`src/rtl/xorexec_sched_if.sv`:
```
// -----------------------------------------------------------------------------
// xorexec_sched_if
// Bundles the requester-side and xorexec-side buses of xorexec_sched.
//   master : requesters + xorexec FIFOs (the environment around the scheduler)
//   slave  : the scheduler itself
// Signals
//   req_valid/req_data/req_ready   requests in (req_data slot i = [i*DWIDTH +: DWIDTH])
//   rsp_valid/rsp_data/rsp_ready   results routed back to requesters
//   ififo_push/idata/ififo_not_full   push side of the xorexec input FIFO
//   ofifo_pop/ofifo_rdy/odata         pop side of the xorexec output FIFO
//
// Handshake semantics (all channels): a transfer happens in a cycle where the
// producer's valid and the consumer's ready are both high at the rising edge.
// req_ready and ofifo_pop are combinational acknowledgements of the same-cycle
// valid (req_valid / ofifo_rdy); valid never depends on the matching ready.
// -----------------------------------------------------------------------------
interface xorexec_sched_if #(
  parameter int NREQ   = 4,
  parameter int DWIDTH = 8
);
  logic [NREQ-1:0]        req_valid;
  logic [NREQ*DWIDTH-1:0] req_data;
  logic [NREQ-1:0]        req_ready;
  logic [NREQ-1:0]        rsp_valid;
  logic [DWIDTH-1:0]      rsp_data;
  logic [NREQ-1:0]        rsp_ready;
  logic                   ififo_push;
  logic [DWIDTH-1:0]      idata;
  logic                   ififo_not_full;
  logic                   ofifo_pop;
  logic                   ofifo_rdy;
  logic [DWIDTH-1:0]      odata;

  modport master (
    output req_valid, req_data, rsp_ready, ififo_not_full, ofifo_rdy, odata,
    input  req_ready, rsp_valid, rsp_data, ififo_push, idata, ofifo_pop
  );

  modport slave (
    input  req_valid, req_data, rsp_ready, ififo_not_full, ofifo_rdy, odata,
    output req_ready, rsp_valid, rsp_data, ififo_push, idata, ofifo_pop
  );
endinterface

```
`src/rtl/xorexec_sched.sv`:
```
// -----------------------------------------------------------------------------
// xorexec_sched
// Shares one xorexec datapath between NREQ requesters. A round-robin arbiter
// feeds byte requests into the xorexec input FIFO, an in-order tag FIFO records
// the origin of every push, and each result at the head of the xorexec output
// FIFO is routed back to the requester that issued it.
//
// Ports
//   clk         clock, rising edge
//   rst_n       asynchronous reset, active low
//   bus         xorexec_sched_if.slave (requests, results, xorexec FIFO ports)
//   err_drop    1-cycle pulse the cycle after an illegal request is dropped
//   err_orphan  sticky: a result was offered while no tag was outstanding
//   stat_push/stat_ret/stat_drop  16-bit saturating counters, only present
//               when XSCHED_STATS_EN is defined
//
// Optional feature macro: XSCHED_STATS_EN
// -----------------------------------------------------------------------------
module xorexec_sched #(
  parameter int NREQ      = 4,
  parameter int DWIDTH    = 8,
  parameter int TAG_DEPTH = 8,
  parameter int MIN_DATA  = 4
) (
  input  logic             clk,
  input  logic             rst_n,
  xorexec_sched_if.slave   bus,
  output logic             err_drop,
  output logic             err_orphan
`ifdef XSCHED_STATS_EN
  ,
  output logic [15:0]      stat_push,
  output logic [15:0]      stat_ret,
  output logic [15:0]      stat_drop
`endif
);

  localparam int PW = (NREQ > 1) ? $clog2(NREQ) : 1;
  localparam int AW = $clog2(TAG_DEPTH);

  logic [PW-1:0]     rr_ptr;
  logic              push_q;

  // Tag FIFO: pointers carry one extra wrap bit to tell full from empty.
  logic [PW-1:0]     tag_mem [TAG_DEPTH];
  logic [AW:0]       wr_ptr;
  logic [AW:0]       rd_ptr;
  logic              tag_empty;
  logic              tag_full;
  logic [PW-1:0]     head;

  logic              found;
  logic [PW-1:0]     win;
  logic [PW:0]       idx;
  logic [DWIDTH-1:0] win_data;
  logic [NREQ-1:0]   win_oh;
  logic              illegal;
  logic              push;
  logic              drop_now;
  logic              consumed;
  logic              ret_avail;
  logic              pop;

  assign tag_empty = (wr_ptr == rd_ptr);
  assign tag_full  = (wr_ptr[AW] != rd_ptr[AW]) && (wr_ptr[AW-1:0] == rd_ptr[AW-1:0]);
  assign head      = tag_mem[rd_ptr[AW-1:0]];

  // Round-robin winner: first valid requester at or after rr_ptr, with wrap.
  // Gated by rst_n so nothing is acknowledged while reset is held.
  always_comb begin
    found = 1'b0;
    win   = '0;
    idx   = '0;
    for (int k = 0; k < NREQ; k++) begin
      idx = {1'b0, rr_ptr} + (PW+1)'(k);
      if (idx >= (PW+1)'(NREQ)) idx = idx - (PW+1)'(NREQ);
      if (!found && bus.req_valid[idx[PW-1:0]]) begin
        found = 1'b1;
        win   = idx[PW-1:0];
      end
    end
    found = found & rst_n;
  end

  assign win_data = bus.req_data[win*DWIDTH +: DWIDTH];
  assign win_oh   = {{(NREQ-1){1'b0}}, 1'b1} << win;
  assign illegal  = (win_data < DWIDTH'(MIN_DATA));

  // Illegal requests are acknowledged and discarded regardless of FIFO state;
  // legal ones wait for input-FIFO space, a free tag slot and a non-push cycle.
  assign drop_now = found & illegal;
  assign push     = found & ~illegal & bus.ififo_not_full & ~push_q & ~tag_full;
  assign consumed = drop_now | push;

  // Result return: the head tag names the only requester that may take it,
  // so a stalled head blocks every later result.
  assign ret_avail = bus.ofifo_rdy & ~tag_empty;
  assign pop       = ret_avail & bus.rsp_ready[head];

  always_comb begin
    bus.req_ready  = consumed ? win_oh : '0;
    bus.ififo_push = push;
    bus.idata      = push ? win_data : '0;
    bus.rsp_valid  = ret_avail ? ({{(NREQ-1){1'b0}}, 1'b1} << head) : '0;
    bus.rsp_data   = rst_n ? bus.odata : '0;
    bus.ofifo_pop  = pop;
  end

  always_ff @(posedge clk or negedge rst_n) begin
    if (!rst_n) begin
      rr_ptr     <= '0;
      push_q     <= 1'b0;
      wr_ptr     <= '0;
      rd_ptr     <= '0;
      err_drop   <= 1'b0;
      err_orphan <= 1'b0;
    end else begin
      push_q   <= push;
      err_drop <= drop_now;
      if (consumed) rr_ptr <= (win == PW'(NREQ-1)) ? '0 : win + PW'(1);
      if (push)     wr_ptr <= wr_ptr + (AW+1)'(1);
      if (pop)      rd_ptr <= rd_ptr + (AW+1)'(1);
      if (bus.ofifo_rdy && tag_empty) err_orphan <= 1'b1;
    end
  end

  // Tag storage needs no reset: only slots between rd_ptr and wr_ptr are read.
  always_ff @(posedge clk) begin
    if (push) tag_mem[wr_ptr[AW-1:0]] <= win;
  end

`ifdef XSCHED_STATS_EN
  always_ff @(posedge clk or negedge rst_n) begin
    if (!rst_n) begin
      stat_push <= '0;
      stat_ret  <= '0;
      stat_drop <= '0;
    end else begin
      if (push && stat_push != 16'hFFFF)     stat_push <= stat_push + 16'd1;
      if (pop && stat_ret != 16'hFFFF)       stat_ret  <= stat_ret + 16'd1;
      if (drop_now && stat_drop != 16'hFFFF) stat_drop <= stat_drop + 16'd1;
    end
  end
`endif

endmodule

```
`src/flat_wrapper.sv`:
```
// flat-port wrapper written by rule: the top's interface ports become plain ports
module xorexec_sched_flat 
#(
  parameter int NREQ      = 4,
  parameter int DWIDTH    = 8,
  parameter int TAG_DEPTH = 8,
  parameter int MIN_DATA  = 4
)
  (clk, rst_n, err_drop, err_orphan, bus_req_valid, bus_req_data, bus_rsp_ready, bus_ififo_not_full, bus_ofifo_rdy, bus_odata, bus_req_ready, bus_rsp_valid, bus_rsp_data, bus_ififo_push, bus_idata, bus_ofifo_pop);
  xorexec_sched_if #(.NREQ(NREQ), .DWIDTH(DWIDTH)) bus_i ();
  input  logic clk;
  input  logic rst_n;
  output logic err_drop;
  output logic err_orphan;
  input wire logic [$bits(bus_i.req_valid)-1:0] bus_req_valid;
  input wire logic [$bits(bus_i.req_data)-1:0] bus_req_data;
  input wire logic [$bits(bus_i.rsp_ready)-1:0] bus_rsp_ready;
  input wire logic [$bits(bus_i.ififo_not_full)-1:0] bus_ififo_not_full;
  input wire logic [$bits(bus_i.ofifo_rdy)-1:0] bus_ofifo_rdy;
  input wire logic [$bits(bus_i.odata)-1:0] bus_odata;
  output wire logic [$bits(bus_i.req_ready)-1:0] bus_req_ready;
  output wire logic [$bits(bus_i.rsp_valid)-1:0] bus_rsp_valid;
  output wire logic [$bits(bus_i.rsp_data)-1:0] bus_rsp_data;
  output wire logic [$bits(bus_i.ififo_push)-1:0] bus_ififo_push;
  output wire logic [$bits(bus_i.idata)-1:0] bus_idata;
  output wire logic [$bits(bus_i.ofifo_pop)-1:0] bus_ofifo_pop;
  assign bus_i.req_valid = bus_req_valid;
  assign bus_i.req_data = bus_req_data;
  assign bus_i.rsp_ready = bus_rsp_ready;
  assign bus_i.ififo_not_full = bus_ififo_not_full;
  assign bus_i.ofifo_rdy = bus_ofifo_rdy;
  assign bus_i.odata = bus_odata;
  assign bus_req_ready = bus_i.req_ready;
  assign bus_rsp_valid = bus_i.rsp_valid;
  assign bus_rsp_data = bus_i.rsp_data;
  assign bus_ififo_push = bus_i.ififo_push;
  assign bus_idata = bus_i.idata;
  assign bus_ofifo_pop = bus_i.ofifo_pop;
  xorexec_sched #(.NREQ(NREQ), .DWIDTH(DWIDTH), .TAG_DEPTH(TAG_DEPTH), .MIN_DATA(MIN_DATA)) u_core (.clk(clk), .rst_n(rst_n), .bus(bus_i), .err_drop(err_drop), .err_orphan(err_orphan));
endmodule
```
`config.mk`:
```
export PLATFORM = asap7
export DESIGN_NAME = xorexec_sched_flat
export DESIGN_NICKNAME = d
export VERILOG_FILES = /design/src/rtl/xorexec_sched_if.sv /design/src/rtl/xorexec_sched.sv /design/src/flat_wrapper.sv
export SDC_FILE = /design/constraint.sdc
export NUM_CORES = 1
export LEC_CHECK = 0
export ABC_AREA = 0
export BUFFER_PORTS_ARGS = -buffer_cell BUFx3_ASAP7_75t_R
export CAP_MARGIN = 20
export CORE_MARGIN = 1
export CORE_UTILIZATION = 40
export CORNER = TC
export CTS_BUF_LIST = BUFx8_ASAP7_75t_R
export CTS_CLUSTER_DIAMETER = 30
export CTS_CLUSTER_SIZE = 25
export DETAILED_ROUTE_END_ITERATION = 12
export GPL_ROUTABILITY_DRIVEN = 0
export GPL_TIMING_DRIVEN = 0
export PLACE_DENSITY_LB_ADDON = 0.05
export SLEW_MARGIN = 20
export SYNTH_ARGS = -nofsm -noshare
export SYNTH_HDL_FRONTEND = slang
export SYNTH_SLANG_ARGS = --single-unit
```
`constraint.sdc`:
```
# times in ps, capacitances in fF
create_clock -name clk -period 380 [get_ports clk]
set_clock_uncertainty 20 [all_clocks]
set_input_delay 19 -clock clk [delete_from_list [all_inputs] [get_ports clk]]
set_output_delay 19 -clock clk [all_outputs]
set_load 2 [all_outputs]
```
### Word level (Yosys, flattened, before mapping)

Memories as Yosys holds them, arrays and structs flattened.
Cells that the tools add are included.
Widths: inputs -> output; s select.

* register bits after elaboration: 13
* RAM bits: 16
* bits of input ports: 52
* output and inout port bits: 28
* word-level logic and storage cells: 84
* memories kept: 1

Memories
* u_core.tag_mem: words 8, bits a word 2, rd ports 1, clocked after memory_dff 0, wr ports 1, line xorexec_sched.sv:45 `logic [PW-1:0] tag_mem [TAG_DEPTH];`

* $add $sub $neg: 10
* magnitude comparators: 10
* equal/unequal tests: 4
* shift-type cells: 3
* multiplexer cells: 29
* bitwise logic cells: 13
* reduce and logical (&&, ||, !) cells: 8

Operators by type and width (count)
* $shiftx 32x6->8: 1
* $mux 2: 9
* $mux 8: 2
* $lt 2x3->1 const B: 5
* $mux 1: 11
* $bmux 1 s2: 5
* $ge 3x3->1 const B: 3
* $add 4x1->4 const B: 2
* $and 1x1->1: 8
* $lt 8x3->1 const B: 1
* $mux 4: 2
* $shl 1x2->4 const A: 2
* $sub 2x1->2 const B: 4
* $add 2x2->3 const B: 2
* $logic_and 1x1->1: 5
* $eq 4x4->1: 1
* $not 1->1: 4
* $add 2x1->3 const B: 1
* $eq 3x3->1: 1
* $ge 2x3->1 const B: 1
* $logic_not 1->1: 3
* $add 2x1->2 const B: 1
* $eq 2x2->1 const B: 1
* $ne 1x1->1: 1
* $or 1x1->1: 1

### Depth between registers and ports, before layout

Gate-level depths: netlist of run 1.

* word-level depth: 23
* gate-level depth with buffers: 10
* mapped depth without buffers: 8

### Worst setup path before layout of run 1

OpenSTA, ideal clock, no wires.

* kind: reg-to-output
* from: register u_core.rr_ptr[1]
* to: output bus_req_ready[0]
* arrival: 338.6 ps
* required time: 341.0 ps
* path slack: 2.4 ps
* stages on the path, launching flop included: 11
* buffers on the path: 2
* cells stage by stage: DFFASRHQNx1 > OAI21x1 > AO221x2 > BUFx6f > OA211x2 > AO211x2 > AOI22x1 > AO31x2 > BUFx6f > NAND2x2 > AND3x1

* cells in the longest elaborated chain, start to end: 23
* elaborated cells on any way between the ends: 49
* those cells by class: add/sub (7); order compare (5); shift (2); mux (21); bitwise (8); reduce/logical (6)

Ends and longest elaborated chain
* start: declaration: line xorexec_sched.sv:41 `logic [PW-1:0] rr_ptr;`
* start signal: assignment: line xorexec_sched.sv:120 `if (consumed) rr_ptr <= (win == PW'(NREQ-1)) ? '0 : win + PW'(1);`
* branches (longest 22 deep; another with $add 2x1->3)
* $mux 4 *: line xorexec_sched.sv:101 `bus.req_ready = consumed ? win_oh : '0;`
* end: declaration: line flat_wrapper.sv:21 `output wire logic [$bits(bus_i.req_ready)-1:0] bus_req_ready;`

Mark *: on every way between the ends. The select of a mux whose other input is x is not followed.

### Worst setup path in the final report of run 1

Ends and elaborated chain as after synthesis.

==> results.md, run 1 <==
* Largest fanout on the critical path at 10
* WP data arrival at 406 ps
* Fill count at 448
* Syn-to-layout area delta at 41.4%
* Final min period at 445 ps
* Final setup vio count at 29
* GRT Util Overall at 0.0741
* Via count at 2767
* Critical Path Source: u_core.rr_ptr[1]
* Post-route setup slack at -65.3 ps
* Num CTS Buffers at 5
* Clock power frac at 0.099
* Hold crit path type: in -> reg
* Synth cell count leaders: INVx1 (31), OA211x2 (25), OR3x1 (20), AND3x1 (18), NAND2x1 (18)
* Global-route wire length before repair at 1200 um
* Worst-skew pair later-pin latency at 47 ps
* Relative slew slack at 0.756
* Primary FF master, synth: DFFHQNx1
* Worst-margin pin slew at 78.2 ps
* Asr flop ratio synth at 0.448
* Total die area at 125 um^2
* Largest net degree at the start of global routing at 14
* Routed wire length at 760 um
* Fin nets at 440
* Clock slew seen by the registers of the worst setup and hold paths at 14 ps
* Combinational share of power at 0.661
* CP max-delay cell: DFFASRHQNx1
* Antenna Cells at 0
* Reg2Reg Depth at 11
* Finished Layout Cells at 455
* CP delay by family, top: compound AO/OA/AOI/OAI gates
* Mean routed wirelength per cell at 1.67 um
* #FFs+latches synth at 29
* Setup TNS at -962 ps
* Die width at 11.2 um
* Area leader, netlist: DFFASRHQNx1
* Sequential-to-total area share from yosys stat at 0.284
* Count leader, synth: INVx1
* Root buf cell: BUFx8
* Worst Path Buf+Inv at 3
* Net Sw Frac at 0.390
* Final HPWL DP at 583 um
* Failing checks: setup timing
* Critical path depth at 10
* I/O Buffers at 79
* Lkg Pwr at 41.9 nW
* Hold Vio Cnt, Final at 0
* RSZ-0062 raised after global routing: true
* Grt total ovfl at 0
* Final Core Density at 0.587
* Pwr dens at 17100 nW/um^2
* CP max stage delay at 76 ps
* Critical Path Sink Type: output pin
* H-Tree Level Count at 2
* Warnings, synthesis at 1
* Crit start category: flip-flop
* Reg-to-reg slack, setup at -37 ps
* CTS max path bufs at 2
* # DRC at 0
* Maximum VDD drop at 5890 uV
* Clock sink count at 29
* Outcome: finished, violations left
* Pint at 0.000499 W
* Routed Antenna Nets at 0
* Reg2reg start: u_core.rr_ptr[1]
* Crit path to: bus_req_ready[0]
* Share of layout cells above drive strength 1 at 0.573
* Syn avg cell area at 0.129 um^2
* Placeable Area at 81.3 um^2
* Max Freq at 2250 MHz
* Reg2reg end: u_core.tag_mem[2][1]
* Synthesized instance count at 262
* Sequential share of power at 0.240
* Crit path cell chain: OA211x2 -> OAI21x1 -> BUFx4f -> AO211x2 -> AOI22x1 -> AO31x2 -> BUFx6f -> NAND2x2 -> AND3x1 -> BUFx3
* Starting density of the core at 0.415
* Max-Cap Viols at 0
* Switching pwr at 0.000318 W
* Hold WS at 8.98 ps
* Core Rows at 33
* IO Pins at 80
* Die height at 11.2 um
* Pins over their slew limit at 0
* Area contributors post-synth: DFFASRHQNx1 (15%), DFFHQNx1 (14%), OA211x2 (8.6%)
* Mapped Area at 33.8 um^2
* Tcrit/Tclk final at 1.17
* Setup CP Type: reg -> out
* Yosys top cell area share at 0.146
* Worst path required time at 341 ps
* CTS tree: done
* Total Power at 0.000817 W
* Netlist cell types at 34
* First-pass DRT Iterations at 4
* Vias per Instance at 6.08
* Vias in the first global route at 2628
* DR iter-0 viols at 47
* Dpl cells at 419
[routing by layer]
metal	vias to the layer above	GRT usage	routed length, um
M6	0	0	0
M5	0	0.0202	28
M7	-	0	0
M1	1153	-	-
M2	1432	0.169	308
M4	38	0.0357	75
M3	144	0.138	348
[worst min-delay path, cell delays in order]
cell and delay (ps):
BUFx2 15, BUFx3 17, BUFx2 17, AO21x1 20
[stage by stage]
stage / cell area [um^2] / setup slack, ps
after global placement: 43.1 / -37.0
after detailed placement: 43.1 / -36.6
after floorplan: 34.3 / 2.44
after global routing: 47.7 / -79.2
after CTS: 47.2 / -65.6
final: 47.7 / -65.3
[cells by family (layout without fill, tap and decap cells)]
group	after synthesis	count (layout)	share of synthesized area
simple gates	89	89	0.244
compound gates	84	84	0.329
buf+inv	48	163	0.0894
flops	29	29	0.284
xor+xnor	11	11	0.0527
other cells	1	13	0.00130
[worst min-delay path by stage]
stage	start	end	slack [ps]	cells after the start
floorplan	rst_n	u_core.err_drop	-22	0
global placement	rst_n	u_core.rd_ptr[2]	4	1
detailed placement	rst_n	u_core.rd_ptr[2]	4	1
CTS	bus_ofifo_rdy	u_core.err_orphan	8	4
global route	bus_ofifo_rdy	u_core.err_orphan	9	4
finish	bus_ofifo_rdy	u_core.err_orphan	9	4
[layout make-up]
class | instances | area [um^2] | area share
clock inverter | 3 | 0.175 | 0.00366
tie | 13 | 0.569 | 0.0119
buffer | 15 | 1.65 | 0.0345
tap | 66 | 1.92 | 0.0403
sequential | 29 | 9.59 | 0.201
timing repair buffer | 108 | 10.2 | 0.213
clock buffer | 5 | 0.875 | 0.0183
inverter | 32 | 1.49 | 0.0311
multi-input combinational | 184 | 21.3 | 0.446
[state kept, by name (all words and copies together), names as in the netlist]
name / count
u_core.rd_ptr: 4
u_core.err_drop: 1
u_core.push_q: 1
u_core.err_orphan: 1
u_core.rr_ptr: 2
u_core.wr_ptr: 4
u_core.tag_mem: 16
[layout by cell type (no fill, tap or decap), types with 12 or more instances in the layout]
| master | instances |
|---|---|
| AND2x2 | 14 |
| AND3x1 | 18 |
| AO211x2 | 12 |
| BUFx3 | 95 |
| BUFx6f | 13 |
| DFFASRHQNx1 | 13 |
| DFFHQNx1 | 16 |
| INVx1 | 30 |
| NAND2x1 | 18 |
| OA211x2 | 25 |
| OA21x2 | 16 |
| OR3x1 | 20 |
| TIEHIx1 | 13 |
[power groups by stage]
stage	sequential [W]	combinational, W	clock [W]
floorplan	0.000195	0.000402	0
global placement	0.000202	0.000477	0
detailed placement	0.000202	0.000479	0
CTS	0.000196	0.000538	0.0000814
global route	0.000199	0.000565	0.0000847
finish	0.000196	0.000541	0.0000806
[timing repair]
item	4_1_cts	5_1_grt
pin swaps	16	10
gates resized for setup	28	8
setup buffers	20	3
setup endpoints to repair	30	31
hold buffers	5	0
gates cloned	2	2
endpoints found under the hold margin	14	0
(Power assumes the default switching activity.)
==> run 2, diff against run 1 <==
- ABC_AREA: 0 -> 1
==> run 2 against run 1 <==
  * The flow still finishes with violations (setup timing)
  * First-iteration DRC count up 4.3%
  * Maximum frequency decreased by 15%
  * Non-clock buffer count rose by 28
  * Register-to-register slack got worse by 90 ps
  * Critical path type unchanged
  * Critical endpoint is now bus_idata[0]
  * Highest routed layer unchanged
==> results.md, run 2 <==
* Worst-margin pin slew at 69.3 ps (-8.90 ps)
* Mean routed wirelength per cell at 1.63 um (-2.2%)
* Starting density of the core at 0.414 (-0.00115)
* Share of layout cells above drive strength 1 at 0.419 (-0.154)
* Worst-skew pair later-pin latency at 47 ps (about the same)
* Primary FF master, synth: DFFHQNx1
* Tcrit/Tclk final at 1.39 (+0.214)
* Routed Antenna Nets at 0 (unchanged)
* Root buf cell: BUFx8
* Post-route setup slack at -147 ps (-81.5 ps)
* Max Freq at 1900 MHz (-15%)
* Core Rows at 39 (+18%)
* # DRC at 0 (unchanged)
* Final setup vio count at 37 (+28%)
* Count leader, synth: OAI21x1
* Num CTS Buffers at 5 (unchanged)
* Mapped Area at 46.9 um^2 (+39%)
* Failing checks: setup timing
* Total die area at 164 um^2 (+31%)
* Most common cell after layout, fill and taps aside: BUFx3
* Outcome: finished, violations left
* Worst path required time at 341 ps (about the same)
* Antenna Cells at 0 (unchanged)
* CTS tree: done
* Warnings, synthesis at 1 (unchanged)
* Hold crit path type: in -> reg
* Max reg flops at 16 (unchanged)
* Fin nets at 626 (+42%)
* RSZ-0062 raised after global routing: true
* Crit start category: flip-flop
* Hold depth at 5 (+1)
* Syn-to-layout area delta at 38.8%
* Pins over their slew limit at 0 (unchanged)
* Clock slew seen by the registers of the worst setup and hold paths at 14 ps (about the same)
* IO Pins at 80 (unchanged)
* Global-route wire length before repair at 1770 um (+47%)
* Vias in the first global route at 3894 (+48%)
* DR iter-0 viols at 49 (+4.3%)
* Largest net degree at the start of global routing at 14 (unchanged)
* Reg2Reg Depth at 20 (+9)
* Largest fanout on the critical path at 7 (-3)
* Critical Path Sink Type: output pin
* Setup CP Type: reg -> out
* H-Tree Level Count at 2 (unchanged)
* Area leader, netlist: OAI21x1
* #FFs+latches synth at 29 (unchanged)
* Final min period at 527 ps (+81.5 ps)
* Area contributors post-synth: OAI21x1 (18%), DFFASRHQNx1 (11%), NOR2x1 (10%)
* Clock sink count at 29 (unchanged)
* Die width at 12.8 um (+15%)
* Vias per Instance at 6.01 (-1.2%)
* Hold Vio Cnt, Final at 0 (unchanged)
* Netlist cell types at 27 (-21%)
* Final HPWL DP at 824 um (+41%)
* Max-Cap Viols at 0 (unchanged)
* Relative slew slack at 0.783 (+0.0278)
* Die height at 12.8 um (+15%)
* Synthesized instance count at 423 (+61%)
* Asr flop ratio synth at 0.448 (unchanged)
* Routed wire length at 1070 um (+40%)
* Most frequent cells in the layout: BUFx3 (114), OAI21x1 (74), INVx1 (65)
* Syn avg cell area at 0.111 um^2 (-14%)
* Placeable Area at 113 um^2 (+39%)
* Via count at 3922 (+42%)
* Sequential-to-total area share from yosys stat at 0.205 (-0.0794)
* I/O Buffers at 79 (unchanged)
* Synth cell count leaders: OAI21x1 (74), INVx1 (69), NOR2x1 (54), NAND2x1 (52)
* First-pass DRT Iterations at 4 (unchanged)
* WP data arrival at 488 ps (+81 ps)
* GRT Util Overall at 0.0820 (+0.00785)
* Grt total ovfl at 0 (unchanged)
* CTS max path bufs at 2 (unchanged)
* Yosys top cell area share at 0.184 (+0.0383)
* Setup TNS at -4401 ps (-3438 ps)
==> run 2: cell count changes after synthesis, sizes merged, moves of 4 or more <==
cell and delta:
OAI21 +64, OA21 -4, AO221 +4, NOR2 +49
XNOR2 -7, NAND2 +42, AND2 +11, XOR2 +9
OR3 -20, INV +39, OA211 -25, AOI21 +20
AO211 -12
==> run 2: path summary, 6_finish.rpt <==
kind,slack [ps],endpoint,startpoint
worst max-delay path,-147,bus_idata[0],u_core.rr_ptr[0]
worst min-delay path,11,u_core.err_orphan,bus_ofifo_rdy
worst max register to register,-127,u_core.rr_ptr[1],u_core.rr_ptr[0]
worst min register to register,35,u_core.err_orphan,u_core.err_orphan
max in group asynchronous,308,u_core.push_q,rst_n
min in group asynchronous,13,u_core.wr_ptr[3],rst_n
==> run 2: logic make-up (layout without fill, tap and decap cells) <==
group / after synthesis / after routing / synth area share
compound gates: 122 / 122 / 0.301
xor+xnor: 13 / 13 / 0.0448
buf+inv: 90 / 230 / 0.110
flops: 29 / 29 / 0.205
other cells: 1 / 13 / 0.000933
simple gates: 168 / 168 / 0.339
==> run 2: final cells by class <==
class | count | area [um^2]
buffer | 19 | 2.49
clock buffer | 5 | 0.875
clock inverter | 3 | 0.160
fill | 684 | 48.1
inverter | 71 | 3.31
multi-input combinational | 303 | 33.2
sequential | 29 | 9.59
tap | 78 | 2.27
tie | 13 | 0.569
timing repair buffer | 132 | 12.6
==> run 2: metal layers <==
layer / share of wire / up-vias / wire [um] / track usage
M6: 0 / 0 / 0 / 0
M2: 0.35 / 2068 / 370 / 0.166
M7: 0 / - / 0 / 0
M3: 0.54 / 175 / 572 / 0.184
M1: - / 1624 / - / -
M4: 0.071 / 55 / 76 / 0.0172
M5: 0.043 / 0 / 46 / 0.0273
==> run 2: timing repair <==
item	in CTS	in global routing
hold buffers	5	0
gates resized for setup	42	11
hold endpoints to repair	14	0
setup endpoints to repair	46	38
setup buffers	31	12
pin swaps	15	20
cloned	4	2
==> run 2: worst max-delay path, stage by stage, from the launching register on <==
cell	delay [ps]
DFFASRHQNx1	59
BUFx6f	28
NAND2x1	27
INVx2	18
OAI21x1	21
NAND2x1	18
NOR2x1	19
NAND2x2	16
OAI21x1	14
BUFx6f	23
BUFx6f	21
NOR2x1	12
OAI21x1	14
NAND2x1	15
NAND2x1	23
NOR2x2	21
AOI21x1	24
BUFx6f	24
AND2x2	19
BUFx3	18
==> run 2: per-stage QoR <==
| stage | util | hold slack (ps) | cell area (um^2) | std cells | setup slack, ps |
|---|---|---|---|---|---|
| 2_1_floorplan | - | -22.2 | 48.1 | 435 | -98.2 |
| 3_3_place_gp | 0.506 | 3.98 | 57.3 | 592 | -155 |
| 3_5_place_dp | 0.506 | 4.96 | 57.3 | 592 | -153 |
| 4_1_cts | 0.561 | 11.0 | 63.5 | 640 | -151 |
| 5_1_grt | 0.575 | 12.8 | 65.0 | 653 | -168 |
| 6_report | 0.575 | 11.3 | 65.0 | 653 | -147 |
Power of run 2 is not shown: default switching activity piles up to over one toggle a cycle in this logic, so the estimate is an artifact.
==> run 3, diff against run 2 <==
- SKIP_CTS_REPAIR_TIMING: not set -> 1
==> run 3 against run 2 <==
  * The flow finishes with violations (hold timing, setup timing)
  * Via count decreased by 0.23%
  * Sequential cell count unchanged
  * Sequential share of layout area is 0.32 points lower
  * Wire length is 1.0% lower
  * Utilization up 1.3 points
  * First-iteration DRC count up 18%
  * Worst hold slack lost 13 ps
  * Non-clock buffer count up 13
  * Register-to-register slack lost 19 ps
  * Final cell count grew 2.0%
  * Critical path depth shrank 1
  * Worst setup slack got worse by 29 ps
==> results.md, run 3 (synthesis results as in run 2) <==
* Via count at 3913 (-0.23%)
* Final setup vio count at 38 (+2.7%)
* Final Core Density at 0.587 (+0.0126)
* Final min period at 555 ps (+28.5 ps)
* Die width at 12.8 um (unchanged)
* Placeable Area at 113 um^2 (unchanged)
* Mean routed wirelength per cell at 1.59 um (-3.0%)
* Routed Antenna Nets at 0 (unchanged)
* Relative slew slack at 0.783 (about the same)
* Most common cell after layout, fill and taps aside: BUFx3
* # DRC at 0 (unchanged)
* Worst-margin pin slew at 69.3 ps (+0.0533 ps)
* First-pass DRT Iterations at 3 (-1)
* Critical Path Sink Type: output pin
* DR iter-0 viols at 58 (+18%)
* Max reg flops at 16 (unchanged)
* Global-route wire length before repair at 1650 um (-6.6%)
* Reg2reg start: u_core.rr_ptr[0]
* Starting density of the core at 0.414 (unchanged)
* Crit path cell chain: BUFx6f -> XOR2x2 -> BUFx3 -> NOR2x1 -> OAI21x1 -> BUFx3 -> OAI21x1 -> OAI21x1 -> BUFx6f -> OAI21x1 -> NAND2x1 -> NAND2x1 -> NOR2x1 -> AOI21x1 -> BUFx3 -> OAI21x1 -> NOR2x1 -> BUFx3
* WP data arrival at 516 ps (+29 ps)
* Syn-to-layout area delta at 41.8%
* Worst Path Buf+Inv at 6 (unchanged)
* Worst path most repeated cell: OAI21x1
* Share of layout cells above drive strength 1 at 0.439 (+0.0196)
* Num CTS Buffers at 5 (unchanged)
* Routed wire length at 1060 um (-1.0%)
* Worst-skew pair later-pin latency at 47 ps (about the same)
* Total die area at 164 um^2 (unchanged)
* Vias per Instance at 5.88 (-2.2%)
* Largest net degree at the start of global routing at 23 (+9)
* Critical Path Source: u_core.rr_ptr[0]
* GRT Util Overall at 0.0762 (-0.00576)
* M2 wire length at 373 um (+0.81%)
* CTS max path bufs at 2 (unchanged)
* CTS tree: done
* Hold WS at -1.99 ps (-13.3 ps)
* Clock sink count at 29 (unchanged)
* CP max-delay cell: DFFASRHQNx1
* Crit path to: bus_req_ready[2]
* Worst path required time at 341 ps (about the same)
* Root buf cell: BUFx8
* Largest fanout on the critical path at 7 (unchanged)
* Final HPWL DP at 824 um (unchanged)
* Most frequent cells in the layout: BUFx3 (127), OAI21x1 (74), INVx1 (65)
* Tcrit/Tclk final at 1.46 (+0.0751)
* Antenna Cells at 0 (unchanged)
* Die height at 12.8 um (unchanged)
* RSZ-0062 raised after global routing: true
* Fin nets at 639 (+2.1%)
* Reg2reg end: u_core.tag_mem[4][1]
* Grt total ovfl at 0 (unchanged)
* Hold Vio Cnt, Final at 13 (+13)
* Max Freq at 1800 MHz (-5.1%)
* Reg2Reg Depth at 21 (+5.0%)
* Setup CP Type: reg -> out
* Core Rows at 39 (unchanged)
* Max-Cap Viols at 0 (unchanged)
* Hold crit path type: in -> async
* Crit start category: flip-flop
* DR WL M3 at 563 um (-1.6%)
* Critical path depth at 18 (-1)
* Clock slew seen by the registers of the worst setup and hold paths at 14 ps (about the same)
* H-Tree Level Count at 2 (unchanged)
* Failing checks: hold timing, setup timing
* Post-route setup slack at -175 ps (-28.5 ps)
* CP max stage delay at 59 ps (about the same)
* DP Worst Slack at -153 ps (unchanged)
* Reg-to-reg slack, setup at -146 ps (-19 ps)
* Vias in the first global route at 3638 (-6.6%)
* CP delay by family, top: buffers and inverters
* Pins over their slew limit at 0 (unchanged)
* I/O Buffers at 79 (unchanged)
* Outcome: finished, violations left
* Fill count at 684 (unchanged)
* M4 WL at 70 um (-7.9%)
* IO Pins at 80 (unchanged)
-- run 3: cell count changes in the layout (fill, tap and decap cells not counted) --
cell	before	now
BUFx12f	4	5
NAND2x2	13	17
INVx6	1	0
BUFx2	10	9
AND2x2	20	21
BUFx3	114	127
INVx4	1	0
INVx5	0	1
BUFx4	0	1
NAND2x1	48	44
AND2x4	5	4
INVx3	1	2
BUFx6f	21	20
-- run 3: worst min path at each step --
stage | from | to | slack [ps] | cells past startpoint
after floorplan | rst_n | u_core.err_drop | -22 | 0
after global placement | rst_n | u_core.err_orphan | 4 | 1
after detailed placement | rst_n | u_core.err_orphan | 5 | 1
after CTS | rst_n | u_core.rd_ptr[3] | -45 | 1
after global routing | rst_n | u_core.err_orphan | 0.3 | 3
final | rst_n | u_core.err_orphan | -2 | 3
-- run 3: layer usage --
metal	part of all wire	vias to the layer above	global-route usage
M1	-	1651	-
M2	0.35	2023	0.159
M3	0.53	184	0.165
M4	0.066	55	0.0170
M5	0.046	0	0.0273
M6	0	0	0
M7	0	-	0
-- run 3: final cells by class --
class	count	area (um^2)	area share
tie	13	0.569	0.00856
timing repair buffer	145	13.6	0.205
clock buffer	5	0.875	0.0132
multi-input combinational	303	33.4	0.502
buffer	19	2.68	0.0404
clock inverter	3	0.160	0.00241
inverter	71	3.28	0.0494
sequential	29	9.59	0.144
tap	78	2.27	0.0342
-- run 3: worst reg2reg max path, delay by kind of cell (launching register included) --
family          cells  stage delay [ps]
compound gates      4               85
simple gates        8              148
flops               1               58
buf+inv             8              171
xor+xnor            1               30
-- run 3: stage by stage --
stage                     hold WS, ps  std cells  cell area [um^2]  setup TNS, ps
after floorplan                 -22.2        435              48.1          -3020
after global placement           3.98        592              57.3          -4802
after detailed placement         4.96        592              57.3          -4728
after CTS                       -44.9        600              58.3          -5482
after global routing            0.292        666              66.5          -5613
final                           -1.99        666              66.5          -4920
Power of run 3 is left out for the same reason.
